<file path="src/rtl/tv_pkg.sv">
// Shared types and helpers for the tv_player test-vector player.
// Holds the FSM state encoding, vector field layout and the saturating counter step.
package tv_pkg;

  typedef enum logic [2:0] {
    ST_IDLE,
    ST_APPLY,
    ST_SETTLE,
    ST_CHECK,
    ST_DONE
  } tv_state_e;

  // Vector word layout is {inputs, expected}: the expected value sits at bit 0
  // and the inputs start directly above it.
  localparam int unsigned EXP_LSB = 0;

  function automatic int unsigned in_lsb(input int unsigned out_w);
    return out_w;
  endfunction

  function automatic int unsigned in_msb(input int unsigned in_w, input int unsigned out_w);
    return in_w + out_w - 1;
  endfunction

  function automatic logic [31:0] sat_inc(input logic [31:0] v, input int unsigned w);
    logic [31:0] max;
    max = (w >= 32) ? '1 : ((32'd1 << w) - 32'd1);
    return (v == max) ? v : v + 32'd1;
  endfunction

endpackage

</file>
<file path="src/rtl/tv_mem.sv">
// Vector memory: synchronous write, combinational read, contents not reset.
module tv_mem #(
  parameter int unsigned DEPTH = 32,
  parameter int unsigned W     = 3
) (
  input  logic                     clk,
  input  logic                     we,
  input  logic [$clog2(DEPTH)-1:0] waddr,
  input  logic [W-1:0]             wdata,
  input  logic [$clog2(DEPTH)-1:0] raddr,
  output logic [W-1:0]             rdata
);

  logic [W-1:0] mem_q [DEPTH];

  always_ff @(posedge clk) begin
    if (we) mem_q[waddr] <= wdata;
  end

  assign rdata = mem_q[raddr];

endmodule

</file>
<file path="src/rtl/tv_player.sv">
// Test-vector player/checker driving a small combinational DUT from a loaded vector memory.
// Define TV_PLAYER_STOP_ON_ERROR_EN to end a run at the first failing compare.
module tv_player
  import tv_pkg::*;
#(
  parameter int unsigned IN_W   = 2,
  parameter int unsigned OUT_W  = 1,
  parameter int unsigned DEPTH  = 32,
  parameter int unsigned SETTLE = 1
) (
  input  logic                     clk,
  input  logic                     reset,
  input  logic                     ld_valid,
  input  logic [$clog2(DEPTH)-1:0] ld_addr,
  input  logic [IN_W+OUT_W-1:0]    ld_data,
  input  logic                     start,
  input  logic [$clog2(DEPTH):0]   num_tests,
  output logic [IN_W-1:0]          dut_in,
  input  logic [OUT_W-1:0]         dut_out,
  output logic                     busy,
  output logic                     done,
  output logic                     mismatch,
  output logic [$clog2(DEPTH):0]   err_count,
  output logic [$clog2(DEPTH):0]   vec_idx
);

  localparam int unsigned AW = $clog2(DEPTH);
  localparam int unsigned CW = AW + 1;
  localparam int unsigned VW = IN_W + OUT_W;
  localparam int unsigned SW = (SETTLE > 1) ? $clog2(SETTLE) : 1;
  localparam logic [SW-1:0] SET_LAST = SW'((SETTLE > 0) ? SETTLE - 1 : 0);

  tv_state_e         state_q, state_d;
  logic [CW-1:0]     n_q, n_d;
  logic [CW-1:0]     idx_q, idx_d;
  logic [CW-1:0]     err_q, err_d;
  logic [IN_W-1:0]   din_q, din_d;
  logic [OUT_W-1:0]  exp_q, exp_d;
  logic [SW-1:0]     cnt_q, cnt_d;
  logic [VW-1:0]     rdata;
  logic              miss;

  assign busy = (state_q == ST_APPLY) || (state_q == ST_SETTLE) || (state_q == ST_CHECK);

  tv_mem #(.DEPTH(DEPTH), .W(VW)) u_mem (
    .clk   (clk),
    .we    (ld_valid && !busy),
    .waddr (ld_addr),
    .wdata (ld_data),
    .raddr (idx_q[AW-1:0]),
    .rdata (rdata)
  );

  always_comb begin
    state_d  = state_q;
    n_d      = n_q;
    idx_d    = idx_q;
    err_d    = err_q;
    din_d    = din_q;
    exp_d    = exp_q;
    cnt_d    = cnt_q;
    miss     = 1'b0;
    unique case (state_q)
      ST_IDLE, ST_DONE: begin
        if (start) begin
          n_d     = (num_tests > CW'(DEPTH)) ? CW'(DEPTH) : num_tests;
          idx_d   = '0;
          err_d   = '0;
          state_d = (num_tests == '0) ? ST_DONE : ST_APPLY;
        end
      end
      ST_APPLY: begin
        din_d   = rdata[in_msb(IN_W, OUT_W):in_lsb(OUT_W)];
        exp_d   = rdata[EXP_LSB +: OUT_W];
        cnt_d   = '0;
        state_d = (SETTLE > 0) ? ST_SETTLE : ST_CHECK;
      end
      ST_SETTLE: begin
        if (cnt_q == SET_LAST) state_d = ST_CHECK;
        else                   cnt_d   = cnt_q + 1'b1;
      end
      ST_CHECK: begin
        miss  = (dut_out !== exp_q);
        if (miss) err_d = CW'(sat_inc(32'(err_q), CW));
`ifdef TV_PLAYER_STOP_ON_ERROR_EN
        if (miss) begin
          state_d = ST_DONE;
        end else begin
          idx_d   = idx_q + 1'b1;
          state_d = (idx_q + 1'b1 == n_q) ? ST_DONE : ST_APPLY;
        end
`else
        idx_d   = idx_q + 1'b1;
        state_d = (idx_q + 1'b1 == n_q) ? ST_DONE : ST_APPLY;
`endif
      end
      default: state_d = ST_IDLE;
    endcase
  end

  always_ff @(posedge clk or negedge reset) begin
    if (!reset) begin
      state_q <= ST_IDLE;
      n_q     <= '0;
      idx_q   <= '0;
      err_q   <= '0;
      din_q   <= '0;
      exp_q   <= '0;
      cnt_q   <= '0;
    end else begin
      state_q <= state_d;
      n_q     <= n_d;
      idx_q   <= idx_d;
      err_q   <= err_d;
      din_q   <= din_d;
      exp_q   <= exp_d;
      cnt_q   <= cnt_d;
    end
  end

  assign dut_in    = din_q;
  assign done      = (state_q == ST_DONE);
  assign mismatch  = miss;
  assign err_count = err_q;
  assign vec_idx   = idx_q;

endmodule

</file>
<file path="config.mk">
export PLATFORM = asap7
export DESIGN_NAME = tv_player
export DESIGN_NICKNAME = d
export VERILOG_FILES = /design/src/rtl/tv_pkg.sv /design/src/rtl/tv_mem.sv /design/src/rtl/tv_player.sv
export SDC_FILE = /design/constraint.sdc
export NUM_CORES = 1
export LEC_CHECK = 0
export ABC_AREA = 1
export BUFFER_PORTS_ARGS = -buffer_cell BUFx2_ASAP7_75t_R
export CAP_MARGIN = 10
export CORE_MARGIN = 0.75
export CORE_UTILIZATION = 43
export CORNER = BC
export CTS_CLUSTER_DIAMETER = 40
export DETAILED_ROUTE_END_ITERATION = 7
export GPL_ROUTABILITY_DRIVEN = 0
export GPL_TIMING_DRIVEN = 0
export HOLD_SLACK_MARGIN = 10.0
export PLACE_DENSITY = 0.73
export SYNTH_ARGS = -nofsm -noshare
export SYNTH_HDL_FRONTEND = slang
export SYNTH_HIERARCHICAL = 1
export SYNTH_MINIMUM_KEEP_SIZE = 0
export SYNTH_SLANG_ARGS = --single-unit
</file>
<file path="constraint.sdc">
# times in ps, capacitances in fF
create_clock -name clk -period 250 [get_ports clk]
set_input_delay 25 -clock clk [delete_from_list [all_inputs] [get_ports clk]]
set_output_delay 25 -clock clk [all_outputs]
set_load 3 [all_outputs]
</file>
==> results.ini, run 1 <==
[pwr]
p_per_area_mw_per_mm2 = 15450
p_leak_nw = 73.23
p_int_mw = 1.313
power.share.clock_pct = 50.1
peakVddDrop_mv = 6.290
switching_share_pct = 23.65
p_seq_share_pct = 42.2
pwr-share-comb_pct = 7.6
switchingPower_mw = 0.4070

[setup_path]
cp_cell_sequence = BUFx6f > INVx1 > BUFx4f > BUFx3 > AOI21x1 > OAI21x1 > AOI21x1 > OAI21x1 > NAND2x1 > AO21x1
worstSetupPathType = flip-flop to flip-flop
cp.arrival_ps = 283
crit_required_ps = 296
crit_fanout = 10
slowest_delay_ps = 43
cp-start-kind = flip-flop
crit_path_top_delay_cell = DFFASRHQNx1
cp-end-kind = flip-flop

[sta]
setup_violations = 0
period_minus_slack_ps = 237.6
fin_crit_sh_pct = 95.04
fin_setup_tns_ps = 0
worst_slew_pin_slew_ps = 84.57
max_slew_margin_pct = 73.57
maxSlewViolCount = 0
clock_skew_ps = 3.481
rsz0062_at_grt = false
finalHoldViolations = 0
fmax_mhz = 4209

[clock_tree]
cts_buffers = 17
post_cts_resized = 0
clkLatencyLatePin_ps = 62
cts.path.max_buffers = 2
cts.clk_slew.worst_paths_ps = 11
cts.sinks = 120
cts_tree = done
hold_buffers = 30
cts_setup_buffers = 0
htree_levels = 4
root_buffer = BUFx4

[floorplanning]
dieHeight_um = 16.53
rows = 55
coreArea_um2 = 222.9
start_util_pct = 43.56
die_area_um2 = 273.1
fp.dieW_um = 16.53
io_pins = 36

[grt]
grt_max_degree = 25
grt_overflow = 0
grt_pass1_wl_um = 3014
grt_pass1_vias = 6040
grtUsageTotal_pct = 9.022

[layout]
syn2layout_area_growth_pct = 14.70
final_core_util_pct = 49.96
nets = 923
finish.instance_area_um2 = 111.4
final_layout_size_suffix_gt1_share_pct = 20.41
antennaDiodeCount = 0

[synthesis]
ys_warn_count = 33
synth-simple-area-share_pct = 27.12
syn_area_per_cell_um2 = 0.1218
synth_top_flop_cell = DFFHQNx1
synth_cell_types = 32
yosysSeqAreaShare_pct = 38.20
synthAdderAreaFrac_pct = 0
synthCells = 797
async_flop_share_pct = 20.00
ys_ff_latch = 120
synth_compound_area_share_pct = 24.86
synth_xor_area_share_pct = 0.6607
synth_comb_area_leader = simple AND/OR/NAND/NOR gates
synth_area_um2 = 97.10

[routing]
firstDrtPassIters = 2
drt-total-wl_um = 1922
route.detailed.drc = 0
vias = 6781
ant_nets = 0
viasPerCell = 6.609
drt_iter0_drc = 90
wl_per_cell_um = 1.873

[placed_design]
place_hpwl_um = 1351
dpl_cell_area_um2 = 103.9
port_buffers = 35

[flow_run]
drv_cap = 0

[min_path]
hold_path_class = input pin to flip-flop

[run_status]
status = complete, no violations

-- metal layers --
metal | routed length [um] | track usage, %
M2 | 815 | 21.56
M3 | 926 | 18.09
M4 | 152 | 2.059
M5 | 28 | 2.199
M6 | 0 | 0
M7 | 0 | 0
-- final timing paths --
path,slack [ps],start,depth (start not counted),endpoint
max,12,vec_idx[1],10,dut_in[0]
min,14,ld_data[2],4,u_mem/mem_q[1][2]
max reg2reg,12,vec_idx[1],10,dut_in[0]
min reg2reg,41,err_count[2],1,err_count[2]
max in group asynchronous,205,reset,5,err_count[4]
min in group asynchronous,18,reset,5,vec_idx[4]
-- power groups by stage --
stage               Clock, mW  Combinational, mW  Sequential (mW)
detailed placement          0              0.122            0.746
CTS                     0.869              0.132            0.727
finish                  0.863              0.131            0.726
global route            0.892              0.137            0.727
floorplan                   0             0.0830            0.744
global placement            0              0.122            0.746
-- stage by stage --
stage / setup slack [ps] / instances / hold slack [ps] / power [mW]
5_1_grt: 6.677 / 1026 / 11.10 / 1.756
2_1_floorplan: 40.25 / 820 / 8.097 / 0.8271
6_report: 12.39 / 1026 / 13.52 / 1.720
3_5_place_dp: 20.15 / 965 / 39.03 / 0.8688
3_3_place_gp: 23.71 / 965 / 39.27 / 0.8685
4_1_cts: 15.56 / 1026 / 10.53 / 1.727
-- cells in the final DEF (no fill, tap or decap), types with 24 or more instances in the layout --
cell,synthesis,routed
NAND2x1,126,126
INVx1,114,114
NOR2x1,112,112
DFFHQNx1,96,96
AO21x1,87,87
BUFx2,3,71
OAI21x1,57,57
AOI21x1,46,46
OA21x2,24,24
DFFASRHQNx1,24,24
TIEHIx1,1,24
-- cell usage after synthesis (2+ instances only) --
| master | instances | share of area (%) |
|---|---|---|
| NAND2x1 | 126 | 11 |
| INVx1 | 114 | 5.1 |
| NOR2x1 | 112 | 10 |
| DFFHQNx1 | 96 | 29 |
| AO21x1 | 87 | 7.8 |
| OAI21x1 | 57 | 6.8 |
| AOI21x1 | 46 | 5.5 |
| DFFASRHQNx1 | 24 | 9.4 |
| OA21x2 | 24 | 2.5 |
| AND3x1 | 19 | 1.7 |
| BUFx3 | 17 | 1.5 |
| AND2x2 | 16 | 1.4 |
| BUFx6f | 9 | 1.4 |
| AO22x1 | 8 | 1.1 |
| INVx2 | 7 | 0.42 |
| NAND3x1 | 4 | 0.66 |
| NOR2x2 | 4 | 0.60 |
| AO32x1 | 3 | 0.36 |
| AOI211x1 | 3 | 0.54 |
| BUFx2 | 3 | 0.23 |
| BUFx4f | 3 | 0.36 |
| NOR3x1 | 2 | 0.33 |
| OR4x1 | 2 | 0.21 |
| XNOR2x2 | 2 | 0.33 |
| XOR2x2 | 2 | 0.33 |
-- registers in the layout, summed over array words and instances, names as in the netlist --
signal and flops:
err_count 6, vec_idx 6, exp_q 1, state_q 3, dut_in 2, n_q 6, u_mem/mem_q 96
-- cells by family (layout without fill, tap and decap cells) --
family,Yosys count,count (layout)
simple gates,289,289
xor+xnor,4,4
flops,120,120
compound gates,229,229
buf+inv,154,250
other cells,1,24
-- final cells by class --
type                       instances  area, um2
fill                            1117      111.6
multi-input combinational        522      51.12
sequential                       120      37.09
inverter                         122      5.482
clock buffer                      26      4.957
timing repair buffer              65      4.739
buffer                            32      3.368
tap                              110      3.208
tie                               24      1.050
clock inverter                     5     0.3645
-- worst max-delay path, delay by kind of cell, from the launching register on --
family          cells  cell delay (ps)
buf+inv             4               95
compound gates      5               63
simple gates        1               12
flops               1               43
Note: power is estimated with default switching activity, not from simulation.
==> inputs of run 2 (changes only) <==
BUFFER_PORTS_ARGS = -buffer_cell BUFx4_ASAP7_75t_R   (was -buffer_cell BUFx2_ASAP7_75t_R)
==> run 2 against run 1 <==
Core utilization up 0.19 points. Register-to-register slack better by 3 ps. Fmax up 1.4%. Largest power group unchanged. Cell count down 0.58%. Combinational power up 11%. Die area unchanged. Total power down 1.5%. Largest cell class unchanged. Hold slack worse by 1.2 ps. Design area up 0.38%.
==> results.ini, run 2 (synthesized netlist as in run 1, its figures left out) <==
[run_status]
status = complete, no violations

[layout]
syn2layout_area_growth_pct = 15.13
top_register = u_mem/mem_q
final_layout_size_suffix_gt1_share_pct = 19.89
layout_commonest_cell = NAND2x1
largest_register_ffs = 96
nets = 919
final_core_util_pct = 50.15
final_cell_mix = 126 x NAND2x1, 114 x INVx1, 112 x NOR2x1
antennaDiodeCount = 0

[clock_tree]
cts.path.max_buffers = 2
cts_tree = done
cts_setup_buffers = 0
cts.clk_slew.worst_paths_ps = 11
clkLatencyLatePin_ps = 61
post_cts_resized = 0
root_buffer = BUFx4
cts.sinks = 120
cts_buffers = 17
htree_levels = 4

[routing]
route.detailed.drc = 0
wl_per_cell_um = 1.902
drt_iter0_drc = 112
drt-total-wl_um = 1940
highest_layer = M5
firstDrtPassIters = 3
wl_m2_um = 793
ant_nets = 0
viasPerCell = 6.601
wl_m4_um = 181
m3_length_um = 937
vias = 6733

[min_path]
min_from = num_tests[0]
hold_path_class = input pin to flip-flop

[setup_path]
worstSetupPathType = flip-flop to flip-flop
cp-start-kind = flip-flop
cp-end-kind = flip-flop
critical_path.top_delay_family = buffers and inverters
cp.arrival_ps = 279
cp_cell_sequence = BUFx6f > INVx1 > BUFx4f > BUFx3 > AOI21x1 > OAI21x1 > AOI21x1 > OAI21x1 > NAND2x1 > AO21x1
crit_required_ps = 295
cp_num_buf_inv = 4
crit_fanout = 10
startpoint = vec_idx[1]
crit_path_top_delay_cell = DFFASRHQNx1
slowest_delay_ps = 42
regToRegStartpoint = vec_idx[1]

[sta]
worst_slew_pin_slew_ps = 82.75
rsz0062_at_grt = false
fin_crit_sh_pct = 93.73
fmax_mhz = 4268
finalHoldViolations = 0
maxSlewViolCount = 0
period_minus_slack_ps = 234.3
setup_violations = 0
max_slew_margin_pct = 74.14
fin_setup_tns_ps = 0
clock_skew_ps = 3.670

[grt]
grt_pass1_vias = 6106
grt_max_degree = 25
grtUsageTotal_pct = 9.245
grt_pass1_wl_um = 3085
grt_overflow = 0

[floorplanning]
io_pins = 36
start_util_pct = 43.56
coreArea_um2 = 222.9
die_area_um2 = 273.1
dieHeight_um = 16.53
rows = 55
fp.dieW_um = 16.53

[placed_design]
place_hpwl_um = 1354
port_buffers = 35

[flow_run]
drv_cap = 0

[pwr]
p_per_area_mw_per_mm2 = 15170
peakVddDrop_mv = 6.478
p_leak_nw = 74.09

[run 2: layer usage]
| layer | vias to the layer above | GRT usage (%) |
|---|---|---|
| M1 | 2706 | - |
| M2 | 3655 | 22.58 |
| M3 | 343 | 18.20 |
| M4 | 29 | 2.191 |
| M5 | 0 | 2.077 |
| M6 | 0 | 0 |
| M7 | - | 0 |
[run 2: per-stage QoR]
| step | total power [mW] | worst slack [ps] | cell area, um2 | hold slack, ps | instances |
|---|---|---|---|---|---|
| CTS | 1.702 | 20.59 | 111.8 | 10.34 | 1020 |
| finish | 1.695 | 15.69 | 111.8 | 12.36 | 1020 |
| global route | 1.732 | 9.288 | 111.8 | 10.22 | 1020 |
| detailed placement | 0.8844 | 23.30 | 104.9 | 33.78 | 965 |
| floorplan | 0.8271 | 40.25 | 98.11 | 8.097 | 820 |
| global placement | 0.8834 | 22.73 | 104.9 | 33.57 | 965 |
[run 2: path summary, 6_finish.rpt]
path | end | slack, ps | cells past startpoint
min in group asynchronous | vec_idx[5] | 14 | 4
max | exp_q | 16 | 10
min | state_q[0] | 12 | 5
min reg2reg | err_count[2] | 41 | 1
max reg2reg | exp_q | 16 | 10
max in group asynchronous | err_count[1] | 212 | 4
[run 2: report_power, final]
| group | total (mW) | switching, mW | internal (mW) |
|---|---|---|---|
| clock network | 0.824 | 0.289 | 0.535 |
| logic | 0.145 | 0.0775 | 0.0674 |
| registers | 0.727 | 0.0211 | 0.706 |
[run 2: cell type report]
type | count | area (um2)
Sequential cell | 120 | 37.09
Inverter | 122 | 5.482
Tap cell | 110 | 3.208
Tie cell | 24 | 1.050
Clock buffer | 28 | 4.943
Clock inverter | 1 | 0.07290
Timing Repair Buffer | 61 | 5.468
Buffer | 32 | 3.368
Fill cell | 1142 | 111.1
Multi-Input combinational cell | 522 | 51.12
[run 2: what timing repair did]
action,4_1_cts,5_1_grt
hold buffers,26,0
endpoints found under the hold margin,50,0
endpoints found under the setup margin,0,0
[run 2: worst reg2reg max path, stage delays in order (launching register included)]
cell and delay, ps:
DFFASRHQNx1 42, BUFx6f 17, INVx1 23, BUFx4f 29
BUFx3 27, AOI21x1 25, OAI21x1 9, AOI21x1 12
OAI21x1 10, NAND2x1 11, AO21x1 14
==> inputs of run 3 (changes only) <==
PLACE_DENSITY = 0.74   (was 0.73)
SYNTH_HIERARCHICAL = not set   (was 1)
SYNTH_MINIMUM_KEEP_SIZE = not set   (was 0)
==> run 3 against run 2 <==
Wire length is 0.77% lower. Area after synthesis is 2.7% lower. Sequential power is 61% higher. Critical path type is now flip-flop to primary output. Clock-buffer cell count is 2 lower. Hold slack worse by 0.72 ps. Die area is 2.5% lower. Core utilization is 0.87 points higher. Largest power group is now combinational logic.
==> results.ini, run 3 <==
[run_status]
status = complete, no violations

[routing]
vias = 6672
drt-total-wl_um = 1925
viasPerCell = 6.878
route.detailed.drc = 0
firstDrtPassIters = 3
wl_per_cell_um = 1.985
ant_nets = 0
drt_iter0_drc = 159

[sta]
maxSlewViolCount = 0
worst_slew_pin_slew_ps = 82.18
worst_slack_ps = 10.12
rsz0062_at_grt = false
fin_hold_ws_ps = 11.64
setup_violations = 0
max_slew_margin_pct = 74.32
clock_skew_ps = 3.742
fin_crit_sh_pct = 95.95
fmax_mhz = 4169
finalHoldViolations = 0
fin_setup_tns_ps = 0
period_minus_slack_ps = 239.9

[synthesis]
synth_top_area_cell = DFFHQNx1
synth_most_common_cell = INVx1
async_flop_share_pct = 20.00
synth_area_um2 = 94.46
synthCells = 743
synth_area_leaders = DFFHQNx1 30%, DFFASRHQNx1 9.6%, NOR2x1 8.1%, OA21x2 6.4%, NAND2x1 5.2%
synth_top_flop_cell = DFFHQNx1
ys_ff_latch = 120
yosysSeqAreaShare_pct = 39.27
syn_area_per_cell_um2 = 0.1271
synth_cell_types = 40
yosysTopAreaCellShare_pct = 29.63
ys_warn_count = 1
synth_common_cells = 101 x INVx1, 96 x DFFHQNx1, 88 x NOR2x1

[setup_path]
cp-end-kind = primary output
slowest_delay_ps = 61
crit_path_top_delay_cell = DFFASRHQNx1
cp-start-kind = flip-flop
worstRegToRegCells = 8
crit_fanout = 10
crit_required_ps = 225
cp_cell_sequence = INVx3 > BUFx2 > BUFx4
worstSetupPathType = flip-flop to primary output
cp.arrival_ps = 215

[flow_run]
drv_cap = 0

[clock_tree]
htree_levels = 4
root_buffer = BUFx4
cts.path.max_buffers = 2
cts_tree = done
clkLatencyLatePin_ps = 62
cts_buffers = 17
cts.sinks = 120
cts.clk_slew.worst_paths_ps = 11
post_cts_resized = 0

[floorplanning]
dieHeight_um = 16.32
rows = 54
start_util_pct = 43.79
io_pins = 36
die_area_um2 = 266.4
coreArea_um2 = 215.7
fp.dieW_um = 16.32

[layout]
antennaDiodeCount = 0
top_register = u_mem.mem_q
nFillCells = 1086
multi_input_area_um2 = 46.92
nets = 870
largest_register_ffs = 96
layout_commonest_cell = INVx1
syn2layout_area_growth_pct = 16.51
final_cell_mix = 101 x INVx1, 96 x DFFHQNx1, 88 x NOR2x1
final-seq-area_um2 = 37.09
final_layout_size_suffix_gt1_share_pct = 35.03

[grt]
grtUsageTotal_pct = 9.041
grt_pass1_wl_um = 2982
grt_pass1_vias = 5826
grt_overflow = 0
grt_max_degree = 25

[pwr]
p_per_area_mw_per_mm2 = 32020
p_leak_nw = 68.03
peakVddDrop_mv = 8.809

[placed_design]
place_hpwl_um = 1375
port_buffers = 35
pre_cts_slack_ps = 30.12

[min_path]
hold_path_class = input pin to flip-flop
hold_path_depth = 5

run 3: cell types whose count changed after synthesis, moves of 30 or more:
cell and change:
AO21x2 +44, OA21x2 +35, BUFx2 +30, AO21x1 -34, AOI21x1 -37, NAND2x1 -70
run 3: cell type report:
type                            instances  share of cell area (%)
Clock buffer                           26                   4.809
Timing Repair Buffer                   66                   5.325
Tie cell                               24                  0.9538
Clock inverter                          4                  0.2649
Buffer                                 61                   4.981
Inverter                              108                   4.477
Multi-Input combinational cell        453                   42.63
Tap cell                              108                   2.861
Sequential cell                       120                   33.70
run 3: power by group:
part           internal [mW]  switching (mW)
registers               1.06           0.113
logic                  0.681           0.771
clock network          0.593           0.310
total                   2.33            1.19
run 3: worst paths after layout:
check | startpoint | to | slack [ps]
hold reg to reg | err_count[1] | err_count[1] | 44
max in group asynchronous | reset | state_q[1] | 213
min in group asynchronous | reset | err_count[3] | 12
setup reg to reg | vec_idx[0] | exp_q | 24
setup / recovery | vec_idx[0] | vec_idx[0] | 10
hold / removal | num_tests[5] | n_q[5] | 12
run 3: metal layers:
layer | vias to the layer above | global-route usage (%) | wire, um
M1 | 2644 | - | -
M5 | 0 | 1.793 | 20
M6 | 0 | 0 | 0
M3 | 328 | 17.72 | 928
M7 | - | 0 | 0
M2 | 3677 | 22.34 | 804
M4 | 23 | 2.247 | 172
run 3: timing repair:
action | 4_1_cts | 5_1_grt
setup buffers | 0 | 2
hold endpoints to repair | 43 | 0
hold buffers | 29 | 0
endpoints found under the setup margin | 0 | 1
run 3: critical path: cells and delay by family (launching register included):
family,cells,cell delay (ps)
buffers and inverters,3,88
flip-flops,1,61
run 3: kinds of logic (layout without fill, tap and decap cells):
family,Yosys count,after routing,share of synthesized area [%]
AO/OA/AOI/OAI,230,230,26.33
other,1,24,0.04630
flip-flops,120,120,39.27
buffers and inverters,169,265,11.02
XOR/XNOR,3,3,0.5093
AND/OR/NAND/NOR,220,220,22.83
run 3: metrics by stage:
| stage | utilization [%] | instance area (um2) | power (mW) | cells |
|---|---|---|---|---|
| 4_1_cts | 50.94 | 109.9 | 3.519 | 968 |
| 2_1_floorplan | - | 95.47 | 2.377 | 766 |
| 3_5_place_dp | 47.37 | 102.2 | 2.606 | 909 |
| 5_1_grt | 51.02 | 110.1 | 3.621 | 970 |
| 6_report | 51.02 | 110.1 | 3.524 | 970 |
| 3_3_place_gp | 47.37 | 102.2 | 2.599 | 909 |
